==> config.mk <==
export PLATFORM = asap7
export DESIGN_NAME = sa_mult_seq
export DESIGN_NICKNAME = d
export VERILOG_FILES = /design/src/rtl/sa_mult_seq.sv
export SDC_FILE = /design/constraint.sdc
export NUM_CORES = 1
export LEC_CHECK = 0
export BUFFER_PORTS_ARGS = -buffer_cell BUFx2_ASAP7_75t_R
export CORE_MARGIN = 1.5
export CORE_UTILIZATION = 66
export CORNER = TC
export DETAILED_ROUTE_END_ITERATION = 10
export PLACE_DENSITY_LB_ADDON = 0.25
export SLEW_MARGIN = 10
export SYNTH_ARGS = -nofsm -noshare
export SYNTH_HDL_FRONTEND = slang
export SYNTH_SLANG_ARGS = --single-unit
export TNS_END_PERCENT = 5
==> constraint.sdc <==
# times in ps, capacitances in fF
create_clock -name clk -period 1170 [get_ports clk]
set_input_delay 117 -clock clk [delete_from_list [all_inputs] [get_ports clk]]
set_output_delay 117 -clock clk [all_outputs]
set_load 5 [all_outputs]
==> src/rtl/sa_mult_seq.sv <==
// Sequential shift-and-add multiplier (unsigned) with a square/multiply mode select.
// It takes one multiplier bit per cycle and holds the last completed product on q.
module sa_mult_seq #(
  parameter int WIDTH = 8
) (
  input  logic               clk,
  input  logic               reset,
  input  logic               start,
  input  logic               mode,
  input  logic [WIDTH-1:0]   a,
  input  logic [WIDTH-1:0]   b,
  output logic [2*WIDTH-1:0] q,
  output logic               busy,
  output logic               done
);

  localparam int CW = (WIDTH > 1) ? $clog2(WIDTH) : 1;
  localparam logic [CW-1:0] LAST_CNT = CW'(WIDTH - 1);

  typedef enum logic [1:0] {
    IDLE = 2'd0,
    RUN  = 2'd1,
    DONE = 2'd2
  } state_t;

  state_t               state_r;
  logic [2*WIDTH-1:0]   acc_r;
  logic [2*WIDTH-1:0]   q_r;
  logic [WIDTH-1:0]     a_r;
  logic [WIDTH-1:0]     b_r;
  logic [CW-1:0]        cnt_r;
  logic                 busy_r;
  logic                 done_r;
  logic [2*WIDTH-1:0]   addend_s;
  logic [2*WIDTH-1:0]   sum_s;

  // Partial product for the current multiplier bit, and the running sum including it.
  always_comb begin
    addend_s = {(2*WIDTH){1'b0}};
    if (b_r[0]) begin
      addend_s = {{WIDTH{1'b0}}, a_r} << cnt_r;
    end else begin
      addend_s = {(2*WIDTH){1'b0}};
    end
    sum_s = acc_r + addend_s;
  end

  // Control FSM and datapath registers; the last RUN edge writes the sum straight into q.
  always_ff @(posedge clk or negedge reset) begin
    if (!reset) begin
      state_r <= IDLE;
      acc_r   <= {(2*WIDTH){1'b0}};
      q_r     <= {(2*WIDTH){1'b0}};
      a_r     <= {WIDTH{1'b0}};
      b_r     <= {WIDTH{1'b0}};
      cnt_r   <= {CW{1'b0}};
      busy_r  <= 1'b0;
      done_r  <= 1'b0;
    end else begin
      case (state_r)
        IDLE: begin
          done_r <= 1'b0;
          if (start) begin
            a_r     <= a;
            b_r     <= mode ? a : b;
            acc_r   <= {(2*WIDTH){1'b0}};
            cnt_r   <= {CW{1'b0}};
            busy_r  <= 1'b1;
            state_r <= RUN;
          end else begin
            busy_r  <= 1'b0;
            state_r <= IDLE;
          end
        end
        RUN: begin
          acc_r <= sum_s;
          b_r   <= b_r >> 1;
          cnt_r <= cnt_r + CW'(1);
          if (cnt_r == LAST_CNT) begin
            q_r     <= sum_s;
            busy_r  <= 1'b0;
            done_r  <= 1'b1;
            state_r <= DONE;
          end else begin
            busy_r  <= 1'b1;
            done_r  <= 1'b0;
            state_r <= RUN;
          end
        end
        DONE: begin
          busy_r  <= 1'b0;
          done_r  <= 1'b0;
          state_r <= IDLE;
        end
        default: begin
          busy_r  <= 1'b0;
          done_r  <= 1'b0;
          state_r <= IDLE;
        end
      endcase
    end
  end

  assign q    = q_r;
  assign busy = busy_r;
  assign done = done_r;

endmodule

Yosys cells after proc, flatten, opt, wreduce, memory -nomap -nowiden:

Cells that the tools add are included.

* register bits: 55
* input port bits: 20
* output and inout bits: 18
* word-level logic and storage cells: 35

* add/subtract/negate cells: 2
* eq/ne operators: 3
* shift-type cells: 1
* muxes and demuxes: 16
* reduce and logical (&&, ||, !) cells: 5

Operators by type and width (number)
* $mux 16: 2
* $pmux 16 s2: 1
* $add 16x16->16: 1
* $mux 8: 2
* $pmux 8 s2: 1
* $shl 8x3->16: 1
* $pmux 3 s2: 1
* $reduce_and 2->1: 3
* $mux 1: 5
* $pmux 2 s2: 1
* $add 3x1->3 const B: 1
* $eq 3x3->1 const B: 1
* $mux 3: 1
* $eq 2x1->1 const B: 1
* $logic_not 2->1: 1
* $mux 2: 1
* $ne 2x2->1 const B: 1
* $pmux 1 s2: 1
* $reduce_bool 2->1: 1

Logic depth before layout (Yosys ltp):

Gate-level depths: netlist of the first run.

* depth in word-level cells: 4
* depth in mapped cells: 11

Worst setup path after synthesis of the first run:

OpenSTA, ideal clock, no wires.

* path type: register to register
* start point: reg cnt_r[1]
* end point: reg q_r[15], in the netlist q[15]
* library setup time: 22.1 ps
* data arrival time: 392.0 ps
* slack: 755.9 ps
* stages on the path, launching flop included: 11
* path buffers: 1
* clock period less this slack: 414.1 ps
* path through: DFFASRHQNx1 -> INVx2 -> OA211x2 -> AO221x1 -> XNOR2x2 -> AND5x1 -> AO221x1 -> AO21x1 -> BUFx6f -> OR3x1 -> AND5x2

* word-level cells in the longest chain between the ends: 3
* elaborated cells on any way between the ends: 5

Ends and longest elaborated chain
* start, declared: line 31 `logic [CW-1:0] cnt_r;`
* start signal, assigned: line 56 `cnt_r <= {CW{1'b0}};`
* start signal, assigned: line 67 `cnt_r <= {CW{1'b0}};`
* start signal, assigned: line 78 `cnt_r <= cnt_r + CW'(1);`
* $shl 8x3->16: line 41 `addend_s = {{WIDTH{1'b0}}, a_r} << cnt_r;`
* $mux 16: line 40 `if (b_r[0]) begin`
* $add 16x16->16: line 45 `sum_s = acc_r + addend_s;`
* end signal, assigned: line 53 `q_r <= {(2*WIDTH){1'b0}};`
* end signal, assigned: line 80 `q_r <= sum_s;`
* end, declared: line 28 `logic [2*WIDTH-1:0] q_r;`

Several ways; a longest one is shown, not always the timed one.
A chain may end at the register's enable or synchronous reset.

Worst setup path in the final report of the first run:

* start point: reg cnt_r[0]
* end point: reg q_r[15], in the netlist q[15]

The elaborated chain is that of the path after synthesis.

==> results of run 1 <==
cells in the mapped netlist, types with 2 or more instances:
master,instances
AOI22x1,2
NAND3x1,3
OR3x1,20
XNOR2x1,3
OA21x2,25
AND4x2,4
XNOR2x2,17
NAND2x2,2
BUFx12f,2
OR4x1,5
INVx1,50
AO211x2,4
AO221x1,5
NAND2x1,31
AND4x1,5
BUFx6f,4
AOI211x1,8
BUFx2,11
BUFx3,6
AO31x2,3
AOI21x1,13
AND3x1,17
MAJx2,6
AND2x2,30
XOR2x2,2
AO32x1,5
OR2x2,8
OA211x2,20
OAI21x1,8
NOR2x1,22
AO21x1,42
OAI22x1,12
DFFASRHQNx1,53
worst max-delay path, cell delays in order (launching register included):
cell and delay [ps]:
DFFASRHQNx1 141, INVx1 86, OA211x2 72, OR4x1 41, OA211x2 46, AND5x1 30
AO221x1 30, AO21x1 51, NAND3x1 29, AND5x2 39
routing by layer:
metal / GRT usage, % / part of all wire, %
M2: 20.1 / 36
M3: 19.6 / 53
M4: 2.08 / 9.6
M5: 1.46 / 1.3
M6: 0 / 0
M7: 0 / 0
layout make-up:
class                      count  area, sq um
clock buffer                   5        0.365
inverter                      52         2.32
sequential                    53         20.1
multi-input combinational    331         36.6
clock inverter                 3        0.510
tie                           53         2.32
tap                           70         2.04
fill                         510         23.8
timing repair buffer          38         2.78
report_power, final:
| part | leakage (nW) | switching, mW | internal, mW |
|---|---|---|---|
| Combinational | 35.2 | 0.152 | 0.136 |
| Clock | 0.713 | 0.0190 | 0.00615 |
| Sequential | 9.05 | 0.0339 | 0.0873 |
cell usage in the layout, fill, tap and decap left out, types with 6 or more instances in the layout:
cell and instances:
OR2x2 8, OA21x2 25, BUFx2 42, MAJx2 6
AOI211x1 8, OAI21x1 8, OR3x1 20, AND3x1 17
NOR2x1 22, AO21x1 42, AOI21x1 13, TIEHIx1 53
DFFASRHQNx1 53, OA211x2 20, XNOR2x2 17, NAND2x1 31
INVx1 50, AND2x2 30, OAI22x1 12
cells by family (layout without fill, tap and decap cells):
kind of cell,count (synthesis),in the layout
and+or+nand+nor,153,153
xor gates and xnor gates,22,22
AOI/OAI and AO/OA,150,150
other,1,53
buffers and inverters,75,98
adders and majority gates,6,6
DFF,53,53
worst min-delay path by stage:
stage / from / endpoint / cells past startpoint
final: b_r[3]$_DFFE_PN0P_ / b_r[3]$_DFFE_PN0P_ / 1
after global routing: b_r[4]$_DFFE_PN0P_ / b_r[4]$_DFFE_PN0P_ / 1
after CTS: b_r[4]$_DFFE_PN0P_ / b_r[4]$_DFFE_PN0P_ / 1
after detailed placement: b_r[4]$_DFFE_PN0P_ / b_r[4]$_DFFE_PN0P_ / 1
after global placement: b_r[5]$_DFFE_PN0P_ / b_r[5]$_DFFE_PN0P_ / 1
after floorplan: b_r[2]$_DFFE_PN0P_ / b_r[2]$_DFFE_PN0P_ / 1
flip-flops by register name, summed over array words and instances, names as in the netlist:
name,flops
acc_r,16
q,16
done,1
b_r,8
cnt_r,3
state_r,1
a_r,8
metrics by stage:
step	utilization, %	setup slack, ps	instances	instance area [sq um]	power [mW]
global route	73.8	564	605	67.0	0.452
global placement	72.8	606	597	66.1	0.405
detailed placement	72.8	595	597	66.1	0.410
CTS	73.8	584	605	67.0	0.434
floorplan	-	756	512	63.7	0.384
finish	73.8	581	605	67.0	0.435
==> flow_summary.ini, run 1 <==
[setup_path]
cp_max_fo = 23
rr_startpoint = cnt_r[0]$_DFFE_PN0P_
reg2reg_depth = 9
critPathArrivalTime_ps = 634
critPathLaunch = cnt_r[0]$_DFFE_PN0P_
r2r-end = q[15]$_DFFE_PN0P_
worstSetupStartpointType = flop
r2r_slack_ps = 581
required_ps = 1215
path_class = reg2reg
crit_end = q[15]$_DFFE_PN0P_
cp-end-kind = flop

[drt]
drc = 0
wl_per_cell_microns = 1.94
drt_pass1_iterations = 4
routed_via_density = 7.34
postRouteAntennaNets = 0
wl_microns = 1170
wl_m3_microns = 619
vias = 4440
drt_iter0_drc = 171
wl_m2_microns = 424
m4_length_microns = 113

[sta]
worst_slew_pin_slew_ps = 234
rsz0062_at_grt = false
fmaxAchievable_mhz = 1700
whs_ps = 54.2
final_hold_viol_count = 0
maxSlewHeadroom_pct = 26.8
setup_tns_ps = 0
period_minus_slack_ps = 589
finalSetupViolations = 0
fin_worst_skew_ps = 7.80
maxSlewViolCount = 0
fin_crit_sh_pct = 50.4

[synth]
async_flop_share_pct = 100
synth_comb_area_leader = compound AO/OA/AOI/OAI gates
synth_adder_area_share_pct = 1.28
synth_seq_area_share_pct = 32.7
synthCells = 460
synth_top_cell_by_area = DFFASRHQNx1
ys_ff_latch = 53
synth_compound_area_share_pct = 29.1
synth_simple_gate_area_share_pct = 23.4
syn_area_sq_um = 61.5
synth.avg_cell_area_sq_um = 0.134
synth_cell_types = 45
synthXorXnorAreaFrac_pct = 5.81
synth_top_area_share_pct = 32.7
ys.warnings.count = 1
synth_area_leaders = DFFASRHQNx1, AO21x1, XNOR2x2
synth_ff_type = DFFASRHQNx1

[clock_network]
post_cts_resized = 0
cts_num_sinks = 53
cts_tree = done
cts_buffer_depth = 2
h-tree-depth = 2
worstSkewPairLatency_ps = 62
postCtsHoldBufs = 0
cts_root_buffer = BUFx2
cts_made_buffers = 5
cts.clk_slew.worst_paths_ps = 54
postCtsSetupBuffers = 0

[global_routing]
grt_max_degree = 54
grt_usage_pct = 8.94
overflow = 0
grt_pass1_wl_microns = 1950
grt_pass1_vias = 4091

[floorplanning]
die-area_sq_um = 160
rows = 35
chipWidth_microns = 12.7
initial_core_util_pct = 67.7
coreArea_sq_um = 90.8
die_y_microns = 12.7
io_pins = 38

[hold_path]
hold_class = reg2reg

[final_layout]
areaGrowthSynthToFinish_pct = 9.01
final_layout_size_suffix_gt1_share_pct = 32.5
layout.nets = 554
num_antenna_cells = 0

[place]
hpwl_microns = 918
io_buffers = 37
place_congestion = 0.564

[job]
max_cap_viol_count = 0

[power]
p_leak_nw = 45.0
irDropWorstVdd_mv = 2.19
p_per_area_nw_per_um2 = 6490

[run_status]
status = completed
(Power assumes the default switching activity.)
==> run 2, diff against run 1 <==
Settings changed: ABC_AREA set to 1, CORE_UTILIZATION 66 to 55.
Clock period 1170 ps to 515 ps, I/O delays scaled along.
==> flow_summary.ini, run 2 <==
[synth]
synth_top_area_share_pct = 29.9
synth_ff_type = DFFASRHQNx1
yosys-top-cells-count = INVx1, OAI21x1, NAND2x1, NOR2x1, DFFASRHQNx1
ys_ff_latch = 53
synth_top_cell_by_area = DFFASRHQNx1
synth_area_leaders = DFFASRHQNx1, OAI21x1, NAND2x1
synth_seq_area_share_pct = 29.9
synth_cell_types = 33
syn_area_sq_um = 67.2
async_flop_share_pct = 100
synth.avg_cell_area_sq_um = 0.123
synth_most_common_cell = INVx1
ys.warnings.count = 1
synthCells = 546

[drt]
routed_via_density = 6.56
vias = 4680
wl_m3_microns = 727
wl_microns = 1320
wl_per_cell_microns = 1.85
drt_iter0_drc = 58
drt_pass1_iterations = 2
drc = 0
m4_length_microns = 90
postRouteAntennaNets = 0
wl_m2_microns = 475

[place]
hpwl_microns = 1080
dpl.cell_count = 707
io_buffers = 37
place_congestion = 0.583

[final_layout]
num_antenna_cells = 0
final_layout_size_suffix_gt1_share_pct = 19.7
areaGrowthSynthToFinish_pct = 10.3
layout.nets = 654
final_common_cell = INVx1
fin_cells = 713
mostFrequentLayoutCells = INVx1, OAI21x1, NAND2x1

[power]
p_per_area_nw_per_um2 = 13100
p_leak_nw = 51.2
irDropWorstVdd_mv = 6.69
p_total_mw = 0.972

[sta]
fin_crit_sh_pct = 83.2
fmaxAchievable_mhz = 2330
maxSlewViolCount = 0
maxSlewHeadroom_pct = 17.9
final_hold_viol_count = 0
period_minus_slack_ps = 428
fin_worst_skew_ps = 4.35
rsz0062_at_grt = false
finalSetupViolations = 0
worst_slew_pin_slew_ps = 263
setup_tns_ps = 0

[clock_network]
worstSkewPairLatency_ps = 60
cts_buffer_depth = 2
cts_tree = done
cts_root_buffer = BUFx4
post_cts_resized = 0
cts.clk_slew.worst_paths_ps = 27
postCtsSetupBuffers = 0
postCtsHoldBufs = 0
cts_num_sinks = 53
h-tree-depth = 2
cts_made_buffers = 5

[setup_path]
slowest_delay_ps = 58
cp_max_fo = 19
path_cells = BUFx3, INVx8, NOR2x1, OAI21x1, NOR2x1, INVx1, NAND3x1, NAND2x2, NOR2x2, NAND2x2, INVx1, AOI21x1, NAND3x1, NAND2x1, OAI21x1
cp-end-kind = flop
required_ps = 555
cpMaxStageDelayCell = DFFASRHQNx1
critPathArrivalTime_ps = 468
cp.buffers_inverters = 4
critical-path-top-delay-family = simple AND/OR/NAND/NOR gates
path_class = reg2reg
worstSetupStartpointType = flop

[global_routing]
grt_max_degree = 54
grt_pass1_wl_microns = 2140
overflow = 0
grt_pass1_vias = 4535
grt_usage_pct = 8.35

[floorplanning]
initial_core_util_pct = 56.5
rows = 40
io_pins = 38
chipWidth_microns = 14.1
die-area_sq_um = 198
coreArea_sq_um = 119
die_y_microns = 14.1

[run_status]
status = completed

[hold_path]
hold_class = in2reg

[job]
max_cap_viol_count = 0
==> run 2: layer usage <==
layer	track usage [%]	share of wire, %	vias to the layer above
M3	19.4	55	187
M1	-	-	1855
M2	16.9	36	2614
M6	0	0	0
M7	0	0	-
M5	1.58	1.8	0
M4	2.35	6.8	24
==> run 2: cells by family after synthesis <==
logic type	share of synthesized area (%)
AO/OA/AOI/OAI	29.6
XOR/XNOR	4.64
buffers and inverters	10.3
flip-flops	29.9
other	0.0651
AND/OR/NAND/NOR	25.5
==> run 2: report_power, final <==
part | switching (mW) | internal, mW
Sequential | 0.0484 | 0.186
Clock | 0.0357 | 0.0259
Combinational | 0.437 | 0.239
==> run 2: final timing paths <==
path,start,endpoint,slack (ps),depth (start not counted)
worst max-delay path,cnt_r[0]$_DFFE_PN0P_,q[13]$_DFFE_PN0P_,87,15
worst min-delay path,a[1],a_r[1]$_DFFE_PN0P_,9,2
worst max register to register,cnt_r[0]$_DFFE_PN0P_,q[13]$_DFFE_PN0P_,87,15
worst min register to register,q[8]$_DFFE_PN0P_,q[8]$_DFFE_PN0P_,55,1
max in group asynchronous,reset,acc_r[12]$_DFFE_PN0P_,427,1
min in group asynchronous,reset,acc_r[13]$_DFFE_PN0P_,21,1
==> run 2: area by class of cell <==
type | count | area (sq um)
Fill cell | 697 | 44.8
Tap cell | 80 | 2.33
Tie cell | 53 | 2.32
Multi-Input combinational cell | 366 | 40.2
Clock buffer | 6 | 0.714
Inverter | 111 | 5.19
Sequential cell | 53 | 20.1
Timing Repair Buffer | 44 | 3.31
==> run 2: worst register-to-register path, stage by stage, from the launching register on <==
cell         delay (ps)
DFFASRHQNx1          58
BUFx3                49
INVx8                30
NOR2x1               24
OAI21x1              22
NOR2x1               28
INVx1                22
NAND3x1              32
NAND2x2              22
NOR2x2               24
NAND2x2              20
INVx1                16
AOI21x1              13
NAND3x1              18
NAND2x1              16
OAI21x1              14
==> run 2: through the flow <==
step | util [%] | hold WS, ps | setup WS, ps | cell area (sq um)
6_report | 62.3 | 9.02 | 86.5 | 74.1
5_1_grt | 62.3 | 5.72 | 70.4 | 74.1
4_1_cts | 62.3 | 7.94 | 89.5 | 74.1
3_5_place_dp | 61.7 | 57.1 | 91.0 | 73.4
3_3_place_gp | 61.7 | 56.8 | 99.0 | 73.4
2_1_floorplan | - | 30.3 | 134 | 69.5
==> run 3, diff against run 2 <==
Clock period 515 ps to 370 ps, I/O delays scaled along.
==> flow_summary.ini, run 3 (synthesized netlist as in run 2, its figures left out) <==
[clock_network]
cts_num_sinks = 53
h-tree-depth = 2
cts_made_buffers = 5
cts_tree = done
cts_root_buffer = BUFx4
worstSkewPairLatency_ps = 60
cts.clk_slew.worst_paths_ps = 31
cts_buffer_depth = 2

[job]
max_cap_viol_count = 0

[setup_path]
required_ps = 414
critPathArrivalTime_ps = 441
r2r_slack_ps = -27
reg2reg_depth = 13
rr_startpoint = cnt_r[0]$_DFFE_PN0P_
path_class = reg2reg
cp_max_fo = 7
worstSetupStartpointType = flop
r2r-end = q[7]$_DFFE_PN0P_
cp-end-kind = flop

[drt]
drc = 0
wl_microns = 1470
wl_m3_microns = 834
m4_length_microns = 112
postRouteAntennaNets = 0
drt_pass1_iterations = 4
vias = 5167
wl_m2_microns = 490
wl_per_cell_microns = 1.81
dr.max_layer_used = M5
routed_via_density = 6.39
drt_iter0_drc = 88

[sta]
fin_crit_sh_pct = 107
fmaxAchievable_mhz = 2520
worst_slack_ps = -27.2
fin_worst_skew_ps = 4.72
period_minus_slack_ps = 397
rsz0062_at_grt = true
maxSlewViolCount = 0
finalSetupViolations = 20
worst_slew_pin_slew_ps = 263
final_hold_viol_count = 0
maxSlewHeadroom_pct = 17.9

[global_routing]
grt_usage_pct = 9.20
grt_pass1_wl_microns = 2370
grt_max_degree = 54
overflow = 0
grt_pass1_vias = 4979

[power]
irDropWorstVdd_mv = 7.36
p_per_area_nw_per_um2 = 19000
p_total_mw = 1.58
p_leak_nw = 66.2

[floorplanning]
io_pins = 38
initial_core_util_pct = 56.5
die_y_microns = 14.1
rows = 40
chipWidth_microns = 14.1
coreArea_sq_um = 119
die-area_sq_um = 198

[place]
place_congestion = 0.582
io_buffers = 37
place_area_sq_um = 80.7
hpwl_microns = 1200

[final_layout]
fin_util_pct = 70.1
mostFrequentLayoutCells = INVx1, BUFx3, OAI21x1
final_layout_size_suffix_gt1_share_pct = 31.9
fin_area_sq_um = 83.4
num_antenna_cells = 0
final_common_cell = INVx1
areaGrowthSynthToFinish_pct = 24.1
layout.nets = 747

[run_status]
status = complete, but fails checks
violations = negative setup slack

[hold_path]
hold_class = in2async
## run 3: power by group
part           switching [mW]  total (mW)  internal (mW)
registers              0.0611       0.320          0.259
logic                   0.675        1.17          0.496
clock network          0.0539      0.0914         0.0375
## run 3: worst max-delay path, cell delays in order, from the launching register on
cell         delay (ps)
DFFASRHQNx1          74
BUFx6f               33
INVx8                11
BUFx6f               18
NOR2x2                9
OAI21x1              19
AOI21x1              23
XOR2x2               44
OAI21x1              16
OAI21x1              27
AOI21x1              31
XOR2x1               37
NOR2x1               13
AO21x2               19
## run 3: layer usage
layer	track usage, %	vias up
M7	0	-
M1	-	2041
M5	1.46	0
M2	18.8	2844
M3	21.9	255
M6	0	0
M4	2.00	27
## run 3: worst max path at each step
stage	start	depth (start not counted)	end
after floorplan	cnt_r[0]$_DFFE_PN0P_	13	acc_r[10]$_DFFE_PN0P_
after detailed placement	cnt_r[0]$_DFFE_PN0P_	14	acc_r[14]$_DFFE_PN0P_
after global placement	cnt_r[0]$_DFFE_PN0P_	14	acc_r[14]$_DFFE_PN0P_
final	cnt_r[0]$_DFFE_PN0P_	13	q[7]$_DFFE_PN0P_
after CTS	cnt_r[0]$_DFFE_PN0P_	13	q[7]$_DFFE_PN0P_
after global routing	cnt_r[0]$_DFFE_PN0P_	15	q[15]$_DFFE_PN0P_
## run 3: stage by stage
stage | setup WS (ps) | hold slack [ps] | std cells | setup TNS, ps
after floorplan | -7.79 | 15.8 | 598 | -38.7
after global placement | -19.5 | 56.5 | 784 | -215
after detailed placement | -25.5 | 57.3 | 784 | -302
after CTS | -22.1 | 10.3 | 802 | -297
after global routing | -42.4 | 7.41 | 808 | -685
final | -27.2 | 10.2 | 808 | -370
## run 3: area by class of cell
cell class	instances	area, sq um
clock buffers	7	0.758
clock inverters	1	0.0729
multi-input cells	366	40.8
repair inverters	1	0.0875
tie cells	53	2.32
flip-flops and latches	53	20.1
well taps	80	2.33
inverters	111	5.25
fillers	606	35.5
repair buffers	136	11.8
## run 3: timing repair
item	4_1_cts	5_1_grt
setup buffers	1	5
gates cloned	1	1
pin swaps	6	20
endpoints found under the setup margin	21	24
hold endpoints to repair	8	0
resized for setup	7	6
hold buffers	8	0
